$ cat src/rtl/uart_point_frame_tx.sv
`default_nettype none
// ============================================================================
// Module      : uart_point_frame_tx
// Description : Serialises N (H,V) centroids into one UART packet
//               (START, COUNT, payload, optional CHECKSUM, END) for uart_tx.
// Revision    : 1.0 - initial release
// ============================================================================
module uart_point_frame_tx #(
    parameter int         N_POINTS    = 16,
    parameter int         COORD_W     = 16,
    parameter logic [7:0] START_BYTE  = 8'h53,
    parameter logic [7:0] END_BYTE    = 8'h45,
    parameter bit         CHECKSUM_EN = 1'b1
) (
    input  logic                         clk,
    input  logic                         reset_n,
    input  logic                         start,
    input  logic                         continuous,
    input  logic [N_POINTS*COORD_W-1:0]  points_h,
    input  logic [N_POINTS*COORD_W-1:0]  points_v,
    input  logic                         tx_active,
    input  logic                         tx_done,
    output logic                         tx_dv,
    output logic [7:0]                   tx_byte,
    output logic                         busy,
    output logic                         frame_done
);

    localparam int c_BPC       = (COORD_W + 7) / 8;
    localparam int c_CW8       = c_BPC * 8;
    localparam int c_PAY_BYTES = 2 * N_POINTS * c_BPC;
    localparam int c_PAY_W     = c_PAY_BYTES * 8;
    localparam int c_FRAME_LEN = 3 + c_PAY_BYTES + (CHECKSUM_EN ? 1 : 0);
    localparam int c_IDX_W     = $clog2(c_FRAME_LEN);

    localparam logic [c_IDX_W-1:0] c_IDX_START = c_IDX_W'(0);
    localparam logic [c_IDX_W-1:0] c_IDX_COUNT = c_IDX_W'(1);
    localparam logic [c_IDX_W-1:0] c_IDX_PAY0  = c_IDX_W'(2);
    localparam logic [c_IDX_W-1:0] c_IDX_PEND  = c_IDX_W'(2 + c_PAY_BYTES);
    localparam logic [c_IDX_W-1:0] c_IDX_LAST  = c_IDX_W'(c_FRAME_LEN - 1);
    localparam logic [7:0]         c_COUNT     = 8'(N_POINTS);

    typedef enum logic [2:0] {
        S_IDLE  = 3'd0,
        S_LOAD  = 3'd1,
        S_ISSUE = 3'd2,
        S_WAIT  = 3'd3,
        S_DONE  = 3'd4
    } state_t;

    state_t               r_state;
    state_t               w_state_nxt;
    logic                 r_pending;
    logic [c_IDX_W-1:0]   r_idx;
    logic [7:0]           r_chk;
    logic [c_PAY_W-1:0]   r_payload;
    logic [c_PAY_W-1:0]   w_payload_in;
    logic [7:0]           w_cur_byte;
    logic                 w_in_payload;
    logic                 w_in_chk_range;
    logic                 w_byte_done;

    // Payload laid out in transmission order, first byte at the MSB end
    generate
        for (genvar k = 0; k < N_POINTS; k++) begin : g_pack
            assign w_payload_in[c_PAY_W-1-(2*k)*c_CW8 -: c_CW8]   = c_CW8'(points_h[k*COORD_W +: COORD_W]);
            assign w_payload_in[c_PAY_W-1-(2*k+1)*c_CW8 -: c_CW8] = c_CW8'(points_v[k*COORD_W +: COORD_W]);
        end
    endgenerate

    assign w_in_payload   = (r_idx >= c_IDX_PAY0)  && (r_idx < c_IDX_PEND);
    assign w_in_chk_range = (r_idx >= c_IDX_COUNT) && (r_idx < c_IDX_PEND);
    assign w_byte_done    = (r_state == S_WAIT) && tx_done;

    always_comb begin
        w_cur_byte = END_BYTE;
        if (r_idx == c_IDX_START) begin
            w_cur_byte = START_BYTE;
        end else if (r_idx == c_IDX_COUNT) begin
            w_cur_byte = c_COUNT;
        end else if (w_in_payload) begin
            w_cur_byte = r_payload[c_PAY_W-1 -: 8];
        end else if (CHECKSUM_EN && (r_idx == c_IDX_PEND)) begin
            w_cur_byte = r_chk;
        end
    end

    always_comb begin
        w_state_nxt = r_state;
        tx_dv       = 1'b0;
        tx_byte     = 8'h00;
        busy        = 1'b0;
        frame_done  = 1'b0;
        case (r_state)
            S_IDLE: begin
                if (start || continuous) begin
                    w_state_nxt = S_LOAD;
                end
            end
            S_LOAD: begin
                busy        = 1'b1;
                w_state_nxt = S_ISSUE;
            end
            S_ISSUE: begin
                busy    = 1'b1;
                tx_byte = w_cur_byte;
                if (!tx_active) begin
                    tx_dv       = 1'b1;
                    w_state_nxt = S_WAIT;
                end
            end
            S_WAIT: begin
                busy    = 1'b1;
                tx_byte = w_cur_byte;
                if (tx_done) begin
                    w_state_nxt = (r_idx == c_IDX_LAST) ? S_DONE : S_ISSUE;
                end
            end
            S_DONE: begin
                frame_done  = 1'b1;
                w_state_nxt = (r_pending || start || continuous) ? S_LOAD : S_IDLE;
            end
            default: w_state_nxt = S_IDLE;
        endcase
    end

    always_ff @(posedge clk or negedge reset_n) begin
        if (!reset_n) begin
            r_state   <= S_IDLE;
            r_pending <= 1'b0;
            r_idx     <= '0;
            r_chk     <= 8'h00;
            r_payload <= '0;
        end else begin
            r_state <= w_state_nxt;
            // A START landing in DONE is consumed by the DONE->LOAD transition
            if (r_state == S_DONE) begin
                r_pending <= 1'b0;
            end else if (start && (r_state != S_IDLE)) begin
                r_pending <= 1'b1;
            end
            if (r_state == S_LOAD) begin
                r_payload <= w_payload_in;
                r_chk     <= 8'h00;
                r_idx     <= '0;
            end else if (w_byte_done) begin
                r_idx <= r_idx + c_IDX_W'(1);
                if (w_in_chk_range) begin
                    r_chk <= r_chk + w_cur_byte;
                end
                if (w_in_payload) begin
                    r_payload <= r_payload << 8;
                end
            end
        end
    end

endmodule
`default_nettype wire

$ cat config.mk
export PLATFORM = ihp-sg13g2
export DESIGN_NAME = uart_point_frame_tx
export DESIGN_NICKNAME = d
export VERILOG_FILES = /design/src/rtl/uart_point_frame_tx.sv
export SDC_FILE = /design/constraint.sdc
export NUM_CORES = 1
export LEC_CHECK = 0
export BUFFER_PORTS_ARGS = -buffer_cell sg13g2_buf_4
export CAP_MARGIN = 30
export CORE_MARGIN = 17
export CORE_UTILIZATION = 51
export DETAILED_ROUTE_END_ITERATION = 8
export PLACE_DENSITY = 0.8
export SKIP_LAST_GASP = 1
export SLEW_MARGIN = 5
export SYNTH_ARGS = -nofsm -noshare
export SYNTH_HDL_FRONTEND = slang
export SYNTH_SLANG_ARGS = --single-unit
$ cat constraint.sdc
create_clock -name clk -period 2 [get_ports clk]
set_input_delay 0.6 -clock clk [delete_from_list [all_inputs] [get_ports clk]]
set_output_delay 0.6 -clock clk [all_outputs]
set_load 0.1 [all_outputs]
After elaboration in Yosys (flattened, before gate mapping)
Cells that the tools add are included.
- add/sub/neg operators: 2
- $lt $le $gt $ge: 3
- eq/ne operators: 10
- mux-type cells: 25
- reductions and logical operators: 19
- operator list (cell ; number):
    $mux 512 ; 3
    $mux 8 ; 8
    $pmux 3 s5 ; 1
    $eq 7x7->1 const B ; 2
    $mux 7 ; 2
    $mux 3 ; 4
    $add 8x8->8 ; 1
    $reduce_bool 2->1 ; 4
    $add 7x1->7 const B ; 1
    $eq 7x1->1 const B ; 1
    $ge 7x1->1 const B ; 1
    $ge 7x2->1 const B ; 1
    $logic_not 7->1 ; 1
    $lt 7x7->1 const B ; 1
    $mux 1 ; 7
    $eq 3x2->1 const B ; 2
    $ne 2x2->1 const B ; 3
    $logic_and 1x1->1 ; 4
    $reduce_and 2->1 ; 2
    $eq 3x1->1 const B ; 1
    $eq 3x3->1 const B ; 1
    $logic_not 3->1 ; 1
    $logic_or 1x1->1 ; 3
    $reduce_and 3->1 ; 1
    3 further kinds ; 3
- register bits: 531
- output and inout port bits: 11
- word-level logic and storage cells: 64

Longest topological paths before layout
Gate-level depths: netlist of run 1.
- word-level depth: 9
- depth in mapped cells: 14
- depth with buffers taken out: 11

Worst setup path after synthesis of run 1
No wires, ideal clock.
- path kind: register to output
- start: register r_idx[3]
- end: output port tx_byte[5]
- arrival time: 1.626 ns
- path slack: -0.226 ns
- stages on the path, launching flop included: 8
- buffers on the path: 2
- cells stage by stage: dfrbpq_1 -> buf_16 -> or4_2 -> buf_8 -> nor2_2 -> xnor2_1 -> nand2_2 -> a21oi_1
- cells in the longest elaborated chain, start to end: 6
- elaborated cells on any way between the ends: 11
- classes of those cells: order compare (2); eq/ne (2); mux (5); reduce/logical (2)
- ends and longest elaborated chain (item ; RTL line ; RTL):
    start: declaration ; 54 ; logic [c_IDX_W-1:0] r_idx;
    start signal: assignment ; 147 ; r_idx <= r_idx + c_IDX_W'(1);
    $ge 7x2->1, or another cell as far along ; 71 ; assign w_in_payload = (r_idx >= c_IDX_PAY0) && (r_idx < c_IDX_PEND);
    $logic_and 1x1->1 or $mux 8 (tied branches) ; 71, 83 ;
    $mux 8 ; 81 ; end else if (w_in_payload) begin
    $mux 8 ; 79 ; end else if (r_idx == c_IDX_COUNT) begin
    $mux 8 * ; 77 ; if (r_idx == c_IDX_START) begin
    $mux 8 * ; 94 ; case (r_state)
    end: declaration ; 24 ; output logic [7:0] tx_byte,
Mark *: on every way between the ends. The rest lies on a longest branch, timed or not.

Worst setup path after layout of run 1
- start: register r_idx[4]
- end: register r_chk[7]
- cells in the longest elaborated chain, start to end: 9
- elaborated cells on any way between the ends: 18
- classes of those cells: add/sub (1); order compare (3); eq/ne (2); mux (7); reduce/logical (5)
- ends and longest elaborated chain (item ; RTL line ; RTL):
    $ge 7x2->1, or another cell as far along ; 71 ;
    $logic_and 1x1->1 or $mux 8 (tied branches) ; 71, 83 ;
    $mux 8 ; 81 ;
    $mux 8 ; 79 ;
    $mux 8 ; 77 ;
    $add 8x8->8 ; 149 ; r_chk <= r_chk + w_cur_byte;
    $mux 8 ; 148 ; if (w_in_chk_range) begin
    $mux 8 ; 146 ; end else if (w_byte_done) begin
    $mux 8 ; 142 ; if (r_state == S_LOAD) begin
    end signal: assignment ; 149 ;
    end: declaration ; 55 ; logic [7:0] r_chk;
Parallel ways exist; a longest one is shown, timed or not. The select of a mux whose other input is x is not followed.
A chain may end at the register's enable or synchronous reset.

==> summary.md, run 1 <==
| Metric | Value |
|---|---|
| Status | finished, violations left |
| Failing checks | fanout limit, setup timing |
| 1st-pass router iterations | 5 |
| Arrival time worst endpoint | 2.46 ns |
| Number of buffers inserted by hold repair at cts | 0 |
| Clock transition at path regs | 0.02 ns |
| Clk buf depth | 3 |
| Max Cap Viol | 0 |
| Startpoint Class | flop |
| Hold WC Path Type | flop to flop |
| Largest net degree at the start of global routing | 17 |
| Synthesized instance count | 3028 |
| Full die area | 115000 um2 |
| WL final | 114 mm |
| Antenna viol nets, final | 0 |
| Slew headroom | 85.8% |
| R2R depth | 21 |
| Number of diodes | 0 |
| Initial DRC count | 1538 |
| Initial antenna violation count | 0 |
| Residual DRC | 0 |
| CP max FO | 4 |
| Reg-to-Reg Start | r_idx[4] |
| Total CTS buffers | 84 |
| Leakage | 2370 nW |
| Power Total | 0.0404 W |
| I/O pin count | 529 |
| Core area | 92300 um2 |
| #FFs+latches synth | 531 |
| Worst slew pin tran | 0.355 ns |
| Most common cell after layout, fill and taps aside | buf_4 |
| Final setup fails | 11 |
| Worst Setup SP | r_idx[4] |
| Post-Syn Nets | 3546 |
| Core Rows | 80 |
| Max rail drop VDD | 17.0 mV |
| Sequential share of the synthesized area | 54.6% |
| Synth Area per Inst | 15.7 um2 |
| RSZ-0062 raised after global routing | true |
| Main synth FF type | dfrbpq_1 |
| Worst EP required | 2.22 ns |
| Total global-route track usage | 12.6% |
| Crit Path Class | flop to flop |
| First-pass GRT wire length | 172 mm |
| Die height | 340 um |
| Post-synthesis cell area | 47600 um2 |
| Slew Limit Fails | 0 |
| Crit end category | flop |
| Yosys warning count | 1 |
| Port Buffers | 528 |
| P&R area growth vs syn | 32.3% |
| WL/cell | 28.5 um |
| Final Wtd Congestion | 0.597 |
| Die W | 340 um |
| Initial core utilization | 51.6% |
| Worst slack, placed | -0.131 ns |
| Reg-to-reg endpoint | r_chk[7] |
| Root buf cell | buf_16 |
| Most frequent cells in the layout | 541 x buf_4, 527 x dfrbpq_1, 524 x o21ai_1 |
| Nets | 4494 |
| Tapcell Cnt | 0 |
| Latest clock arrival within the worst-skew pair | 0.34 ns |
| Clock skew | 0.0104 ns |
| F_max | 0.445 GHz |
| R2R Setup Slk | -0.25 ns |
| Final clock period utilization by the worst path | 112% |
| Pins over their fanout limit | 1 |
| CTS tree | done |
| CP Capture Point | r_chk[7] |
| Via density | 6.05 |
| Overflow after GRT | 0 |
| H-tree depth | 4 |
| Ratio of cells with drive above 1 in the final layout | 20.2% |
| Via count | 24100 |
| CTS Sinks | 531 |
| Vias in the first global route | 24200 |
| Fin. Hold Viols | 0 |
| Post-layout min period | 2.25 ns |
| Worst Setup Slack, final | -0.246 ns |
| # fillers | 4195 |
| Cell variety after synth | 37 |
| DP HPWL | 89.9 mm |
| Power per cell area | 640 nW/um2 |
-- routing by layer --
layer / wire length (um) / vias to the layer above / share of wire [%] / GRT usage, %
Metal3: 50500 / 656 / 44 / 20.3
Metal4: 4810 / 4 / 4.2 / 0.186
Metal5: 16 / - / 0.014 / 0
Metal1: - / 12500 / - / -
Metal2: 58400 / 11000 / 51 / 31.1
-- power breakdown --
group | switching, W | internal, W | total (W)
Clock | 0.00332 | 0.00710 | 0.0104
Sequential | 0.00127 | 0.0197 | 0.0210
Combinational | 0.00464 | 0.00431 | 0.00896
Total | 0.00923 | 0.0311 | 0.0404
-- flip-flops by register name, indices dropped and copies added, names as in the netlist --
| name | count |
|---|---|
| r_chk | 8 |
| r_idx | 7 |
| r_payload | 512 |
| r_pending | 1 |
| r_state | 3 |
-- through the flow --
step	area [um2]	hold slack (ns)	std cells	setup TNS [ns]	utilization, %
2_1_floorplan	47700	0.260	3028	-0.140	-
3_3_place_gp	57800	0.268	3823	-0.0575	62.6
3_5_place_dp	57800	0.273	3828	-2.22	62.7
4_1_cts	62800	0.280	3981	-1.14	68.1
5_1_grt	63000	0.290	3988	-3.70	68.3
6_report	63000	0.275	3988	-1.79	68.3
-- cell type report --
class | instances | area, um2 | share of cell area, %
clock buffer | 98 | 4450 | 7.05
timing repair buffer | 1120 | 13000 | 20.6
sequential | 531 | 26000 | 41.3
multi-input combinational | 2221 | 19500 | 30.9
inverter | 18 | 103 | 0.164
-- cells by family (layout without fill, tap and decap cells) --
logic type / count (synthesis) / count (layout) / share of synthesized area, %
simple gates: 1128 / 1128 / 19.5
compound gates: 1071 / 1071 / 20.6
flops: 531 / 531 / 54.6
buf+inv: 276 / 1236 / 4.61
xor+xnor: 17 / 17 / 0.518
mux: 5 / 5 / 0.194
-- synthesized netlist by cell type (3+ instances only) --
cell type,instances,share of area (%)
xor2_1,5,0.15
xnor2_1,12,0.37
mux2_1,4,0.15
nor3_1,4,0.076
nor2_2,3,0.069
dfrbpq_1,531,55
o21ai_1,524,10
nand3b_1,5,0.13
a221oi_1,3,0.091
buf_4,9,0.27
nor2b_1,508,9.7
a21o_1,7,0.19
inv_1,17,0.19
nand3_1,13,0.25
nand2_1,525,8.0
buf_8,7,0.35
a21oi_1,522,9.9
a22oi_1,13,0.30
and2_1,4,0.076
nor2_1,48,0.73
buf_1,239,3.6
-- repair_timing --
| action | 4_1_cts | 5_1_grt |
|---|---|---|
| setup endpoints to repair | 64 | 123 |
| gates resized for setup | 30 | 36 |
| pin swaps | 26 | 25 |
| hold endpoints to repair | 0 | 0 |
| setup buffers | 58 | 14 |
-- worst max-delay path, stage by stage (launching register included) --
cell and delay [ns]:
dfrbpq_2 0.19, or4_2 0.30, nor2_2 0.09, buf_2 0.10, xnor2_1 0.16, nand2_2 0.10
buf_1 0.09, buf_1 0.07, buf_1 0.07, buf_1 0.06, buf_1 0.06, buf_1 0.06
buf_1 0.06, buf_1 0.07, buf_1 0.06, buf_1 0.06, buf_1 0.06, buf_1 0.06
buf_1 0.08, xnor2_1 0.12, o21ai_1 0.12, o21ai_1 0.06
-- worst min path at each step --
stage | from | end | slack [ns] | cells past startpoint
after floorplan | r_payload[100] | r_payload[100] | 0.26 | 2
after detailed placement | r_payload[238] | r_payload[238] | 0.27 | 2
after global routing | r_payload[364] | r_payload[364] | 0.29 | 2
after CTS | r_payload[490] | r_payload[490] | 0.28 | 2
final | r_payload[204] | r_payload[204] | 0.27 | 2
after global placement | r_payload[209] | r_payload[209] | 0.27 | 2
Note: power is estimated with default switching activity, not from simulation.
==> run 2: changes to the inputs <==
PLACE_DENSITY = 0.87   (was 0.8)
==> summary.md, run 2 (synthesized netlist as in run 1, its figures left out) <==
| Metric | Value |
|---|---|
| Status | finished, violations left |
| Failing checks | fanout limit, setup timing |
| R2R Setup Slk | -0.27 ns (-0.02 ns) |
| Vias in the first global route | 24600 (+1.8%) |
| Clk buf depth | 3 (unchanged) |
| Initial antenna violation count | 0 (unchanged) |
| Design area | 63500 um2 (+0.77%) |
| Metal3 routed WL | 48.9 mm (-3.2%) |
| 1st-pass router iterations | 5 (unchanged) |
| Number of diodes | 0 (unchanged) |
| Metal4 routed WL | 6.94 mm (+44%) |
| Worst slew pin tran | 0.261 ns (-0.0943 ns) |
| Core Rows | 80 (unchanged) |
| Total global-route track usage | 12.8% (+0.22 points) |
| Reg-to-reg endpoint | r_chk[7] |
| H-tree depth | 4 (unchanged) |
| Cell internal pwr | 0.0312 W (+0.36%) |
| P&R area growth vs syn | 33.4% |
| Most frequent cells in the layout | 551 x buf_4, 526 x dfrbpq_1, 524 x o21ai_1 |
| Via count | 24900 (+3.1%) |
| CP max-delay cell | or4_2 |
| Full die area | 115000 um2 (unchanged) |
| Crit Path Class | flop to output port |
| First-pass GRT wire length | 176 mm (+2.4%) |
| I/O pin count | 529 (unchanged) |
| Sw Share | 23.2% (+0.36 points) |
| Startpoint Class | flop |
| CTS Sinks | 531 (unchanged) |
| Post-layout min period | 2.28 ns (+0.0318 ns) |
| Crit end category | output port |
| Die W | 340 um (unchanged) |
| Clock transition at path regs | 0.03 ns (about the same) |
| DP HPWL | 90.1 mm (+0.26%) |
| CP max FO | 5 (+1) |
| Switch Pwr | 0.00945 W (+2.4%) |
| Die height | 340 um (unchanged) |
| Overflow after GRT | 0 (unchanged) |
| Via density | 6.23 (+2.9%) |
| Top reg by flops | r_payload |
| Wire length on Metal2 | 62.4 mm (+6.9%) |
| Core Util, Final | 68.8% (+0.52 points) |
| Slowest stage delay, CP | 0.31 ns (about the same) |
| Nets | 4502 (+0.18%) |
| Slew Limit Fails | 0 (unchanged) |
| Comb power frac | 22.6% (+0.4 points) |
| WL/cell | 29.6 um (+3.8%) |
| Crit-path cells | or4_2, buf_8, nor2_2, buf_2, xnor2_1, nand2_2, a21oi_2, buf_8 |
| Largest net degree at the start of global routing | 17 (unchanged) |
| RSZ-0062 raised after global routing | true |
| Most numerous cell on the critical path | buf_8 |
| Arrival time worst endpoint | 1.68 ns (-0.78 ns) |
| Root buf cell | buf_16 |
| Largest register FFs | 512 (unchanged) |
| F_max | 0.439 GHz (-1.4%) |
| Number of buffers inserted by hold repair at cts | 0 (unchanged) |
| Tapcell Cnt | 0 (unchanged) |
| Final setup fails | 11 (unchanged) |
| CTS tree | done |
| Final Wtd Congestion | 0.608 (+1.9%) |
| Seq pwr share | 51.7% (-0.3 points) |
| Most common cell after layout, fill and taps aside | buf_4 |
| Reg-to-Reg Start | r_idx[3] |
| Core area | 92300 um2 (unchanged) |
| Total CTS buffers | 84 (unchanged) |
| Regs by FF count | r_payload: 512 flops, r_chk: 8 flops, r_idx: 7 flops |
| DP Area | 58200 um2 (+0.67%) |
| Hold path cells | 2 (unchanged) |
| Worst Setup Slack, final | -0.278 ns (-0.0318 ns) |
| Ratio of cells with drive above 1 in the final layout | 21.5% (+1.2 points) |
| Clock skew | 0.0101 ns (-0.000328 ns) |
| Largest delay share family, worst path | simple AND/OR/NAND/NOR gates |
| Residual DRC | 0 (unchanged) |
| Fin Hold WS | 0.278 ns (+0.00331 ns) |
| Worst EP required | 1.40 ns (-0.82 ns) |
| Slew headroom | 89.6% (+3.8 points) |
| Buf/Inv on CP | 3 (-11) |
| Max rail drop VDD | 7.80 mV (-54%) |
| Power per cell area | 641 nW/um2 (about the same) |
| Leakage | 2390 nW (+0.98%) |
| Max Cap Viol | 0 (unchanged) |
| Fin. Hold Viols | 0 (unchanged) |
| Antenna viol nets, final | 0 (unchanged) |
| # fillers | 3961 (-5.6%) |
| Clock power share | 25.7% (about the same) |
| Port Buffers | 528 (unchanged) |
| Pins over their fanout limit | 1 (unchanged) |
| Hold path endpoint | r_payload[163] |
| R2R depth | 17 (-19%) |
| Initial DRC count | 1840 (+20%) |
| Latest clock arrival within the worst-skew pair | 0.33 ns (about the same) |
| Hold Crit Start | r_payload[163] |
| Hold WC Path Type | flop to flop |
| WL final | 118 mm (+4.0%) |
| Initial core utilization | 51.6% (unchanged) |
| Final clock period utilization by the worst path | 114% (+1.6 points) |
[run 2: cell count changes in the layout (fill, tap and decap cells not counted), moves of 3 or more]
cell,previous run,this run
buf_1,447,410
buf_2,86,107
buf_8,46,57
buf_4,541,551
nand2_1,520,516
nand2_2,7,11
buf_16,98,101
[run 2: worst register-to-register path, stage by stage, from the launching register on]
cell      delay [ns]
dfrbpq_2        0.18
buf_4           0.09
nor4_2          0.20
buf_2           0.13
buf_1           0.07
buf_1           0.06
buf_1           0.08
a22oi_1         0.10
a221oi_1        0.19
buf_2           0.14
or4_2           0.11
nand4_1         0.15
a221oi_1        0.19
buf_2           0.13
a21oi_2         0.06
xnor2_1         0.11
buf_1           0.08
o21ai_1         0.08
[run 2: worst max-delay path by stage]
| stage | startpoint | to | slack, ns | cells after the start |
|---|---|---|---|---|
| 4_1_cts | r_idx[5] | tx_byte[5] | -0.18 | 8 |
| 6_report | r_idx[5] | tx_byte[5] | -0.28 | 8 |
| 5_1_grt | r_idx[5] | tx_byte[5] | -0.42 | 8 |
| 3_3_place_gp | r_idx[2] | r_chk[7] | -0.08 | 12 |
| 3_5_place_dp | r_idx[2] | r_chk[7] | -0.14 | 11 |
| 2_1_floorplan | r_idx[3] | tx_byte[3] | -0.13 | 8 |
[run 2: what timing repair did]
item | in CTS | in global routing
resized for setup | 21 | 119
setup endpoints to repair | 11 | 211
setup buffers | 21 | 16
pin swaps | 18 | 25
[run 2: layer usage]
layer	vias to the layer above	share of wire [%]	GRT usage [%]
Metal2	11500	53	32.9
Metal3	922	41	19.1
Metal5	-	0.0059	0
Metal4	2	5.9	0.826
Metal1	12500	-	-
[run 2: stage by stage]
step                std cells  total power [W]  setup WS [ns]  TNS, ns
floorplan                3028           0.0264         -0.125   -0.140
global placement         3863           0.0289        -0.0803   -0.188
detailed placement       3865           0.0294         -0.137   -0.386
CTS                      3983           0.0402         -0.182    -1.17
global route             3996           0.0422         -0.417   -12.61
finish                   3996           0.0407         -0.278    -1.95
[run 2: area by class of cell]
type,instances,area [um2],area share [%]
Sequential cell,531,26000,41.0
Inverter,18,103,0.163
Multi-Input combinational cell,2221,19500,30.7
Timing Repair Buffer,1128,13400,21.1
Clock buffer,98,4450,7.00
[run 2: power by group through the flow]
stage	registers, W	clock network (W)	logic [W]
after CTS	0.0210	0.0105	0.00870
after global routing	0.0213	0.0108	0.0101
after detailed placement	0.0211	0	0.00831
after floorplan	0.0206	0	0.00588
after global placement	0.0210	0	0.00797
final	0.0211	0.0105	0.00919
==> run 3: changes to the inputs <==
CORE_UTILIZATION = 55   (was 51)
PLACE_DENSITY = 0.89   (was 0.87)
clock period = 2.5 ns   (was 2 ns; I/O delays follow)
==> summary.md, run 3 (synthesized netlist as in run 1, its figures left out) <==
| Metric | Value |
|---|---|
| Most common cell after layout, fill and taps aside | dfrbpq_1 |
| Slew headroom | 87.7% (-1.9 points) |
| Latest clock arrival within the worst-skew pair | 0.33 ns (about the same) |
| H-tree depth | 4 (unchanged) |
| Largest delay share family, worst path | simple AND/OR/NAND/NOR gates |
| P&R area growth vs syn | 29.0% |
| Max Cap Viol | 0 (unchanged) |
| DP Area | 56900 um2 (-2.3%) |
| R2R Setup Slk | 0.20 ns (+0.47 ns) |
| Failing checks | fanout limit |
| Final setup fails | 0 (-11) |
| Die W | 328 um (-3.3%) |
| Full die area | 108000 um2 (-6.6%) |
| Initial antenna violation count | 0 (unchanged) |
| Worst Setup Slack, final | 0.126 ns (+0.405 ns) |
| Buf/Inv on CP | 2 (-1) |
| Status | finished, violations left |
| Total global-route track usage | 13.6% (+0.73 points) |
| Total CTS buffers | 84 (unchanged) |
| Residual DRC | 0 (unchanged) |
| Largest register FFs | 512 (unchanged) |
| WL/cell | 29.6 um (about the same) |
| Port Buffers | 528 (unchanged) |
| CP max-delay cell | or4_2 |
| Number of buffers inserted by hold repair at cts | 0 (unchanged) |
| Via density | 6.28 (+0.79%) |
| 1st-pass router iterations | 5 (unchanged) |
| Clock skew | 0.0124 ns (+0.00230 ns) |
| Fin Hold WS | 0.279 ns (+0.000913 ns) |
| Worst EP required | 1.75 ns (+0.35 ns) |
| Regs by FF count | r_payload: 512 flops, r_chk: 8 flops, r_idx: 7 flops |
| CP max FO | 7 (+2) |
| Final Wtd Congestion | 0.608 (about the same) |
| Crit Path Class | flop to output port |
| Top reg by flops | r_payload |
| Leakage | 2050 nW (-14%) |
| Clock transition at path regs | 0.02 ns (about the same) |
| Number of diodes | 0 (unchanged) |
| First-pass GRT wire length | 173 mm (-1.4%) |
| I/O pin count | 529 (unchanged) |
| Power per cell area | 518 nW/um2 (-19%) |
| Worst slew pin tran | 0.308 ns (+0.0472 ns) |
| Crit end category | output port |
| Antenna viol nets, final | 0 (unchanged) |
| Initial DRC count | 1683 (-8.5%) |
| Pins over their fanout limit | 1 (unchanged) |
| Post-layout min period | 2.37 ns |
| Clk buf depth | 3 (unchanged) |
| Tapcell Cnt | 0 (unchanged) |
| Arrival time worst endpoint | 1.62 ns (-0.06 ns) |
| Via count | 24400 (-2.1%) |
| Max rail drop VDD | 10.6 mV (+36%) |
| DP HPWL | 89.2 mm (-1.0%) |
| Design area | 61500 um2 (-3.2%) |
| Startpoint Class | flop |
| Crit-path cells | or4_2, nor2_2, xnor2_1, buf_1, nand2_2, a21oi_1, buf_8 |
| Largest net degree at the start of global routing | 17 (unchanged) |
| Initial core utilization | 55.7% (+4.1 points) |
| Slowest stage delay, CP | 0.33 ns (+0.02 ns) |
| Root buf cell | buf_16 |
| Final clock period utilization by the worst path | 94.9% |
| Core Util, Final | 71.9% (+3.1 points) |
| RSZ-0062 raised after global routing | true |
| CTS Sinks | 531 (unchanged) |
| F_max | 0.421 GHz |
| Ratio of cells with drive above 1 in the final layout | 17.5% (-4.0 points) |
| Worst slack, placed | 0.152 ns (+0.289 ns) |
| Overflow after GRT | 0 (unchanged) |
| Die height | 328 um (-3.3%) |
| Fin. Hold Viols | 0 (unchanged) |
| Vias in the first global route | 24300 (-1.3%) |
| CTS tree | done |
| Most frequent cells in the layout | 531 x dfrbpq_1, 528 x buf_4, 524 x nand2_1, 524 x o21ai_1, 522 x a21oi_1 |
| Slew Limit Fails | 0 (unchanged) |
| WL final | 115 mm (-2.9%) |
| Hold WC Path Type | flop to flop |
| Nets | 4389 (-2.5%) |
| Core area | 85500 um2 (-7.4%) |
| Core Rows | 77 (-3.8%) |
==> run 3: area by class of cell <==
cell class                      instances  area [um2]
Sequential cell                       531       26000
Fill cell                            3499       24000
Multi-Input combinational cell       2221       19400
Timing Repair Buffer                 1015       11500
Clock buffer                           98        4450
Inverter                               18         103
==> run 3: worst paths after layout <==
path	start	endpoint	cells past startpoint
setup / recovery	r_idx[3]	tx_byte[7]	7
hold / removal	r_payload[221]	r_payload[221]	2
setup reg to reg	r_idx[3]	r_chk[7]	13
hold reg to reg	r_payload[221]	r_payload[221]	2
max in group asynchronous	reset_n	r_payload[351]	5
min in group asynchronous	reset_n	r_payload[25]	2
==> run 3: metal layers <==
layer / share of wire (%) / wire, um / track usage (%) / vias up
Metal3: 42 / 48700 / 20.6 / 859
Metal2: 52 / 59400 / 34.2 / 11200
Metal4: 5.8 / 6690 / 0.913 / 6
Metal1: - / - / - / 12300
Metal5: 0.036 / 41 / 0 / -
==> run 3: worst register-to-register path, stage by stage, from the launching register on <==
cell and delay, ns:
dfrbpq_1 0.23, or4_2 0.33, buf_2 0.14, nor4_2 0.12, o21ai_1 0.12, a221oi_1 0.19
buf_2 0.15, or4_1 0.09, nand4_1 0.16, a221oi_1 0.26, a21oi_2 0.11, xnor2_1 0.12
o21ai_1 0.10, o21ai_1 0.05
==> run 3: where the power goes <==
part	switching (W)	internal (W)	total [W]
clock network	0.00266	0.00568	0.00834
logic	0.00364	0.00302	0.00666
registers	0.00107	0.0158	0.0168
==> run 3: timing repair <==
| item | CTS | global route |
|---|---|---|
| endpoints found under the setup margin | 4 | 10 |
| pin swaps | 3 | 4 |
| setup buffers | 3 | 4 |
| gates resized for setup | 3 | 5 |
==> run 3: metrics by stage <==
step,setup TNS [ns],cells,power (W)
2_1_floorplan,0,3028,0.0211
3_3_place_gp,0,3777,0.0229
3_5_place_dp,0,3778,0.0232
4_1_cts,0,3879,0.0317
5_1_grt,-0.0100,3883,0.0330
6_report,0,3883,0.0318
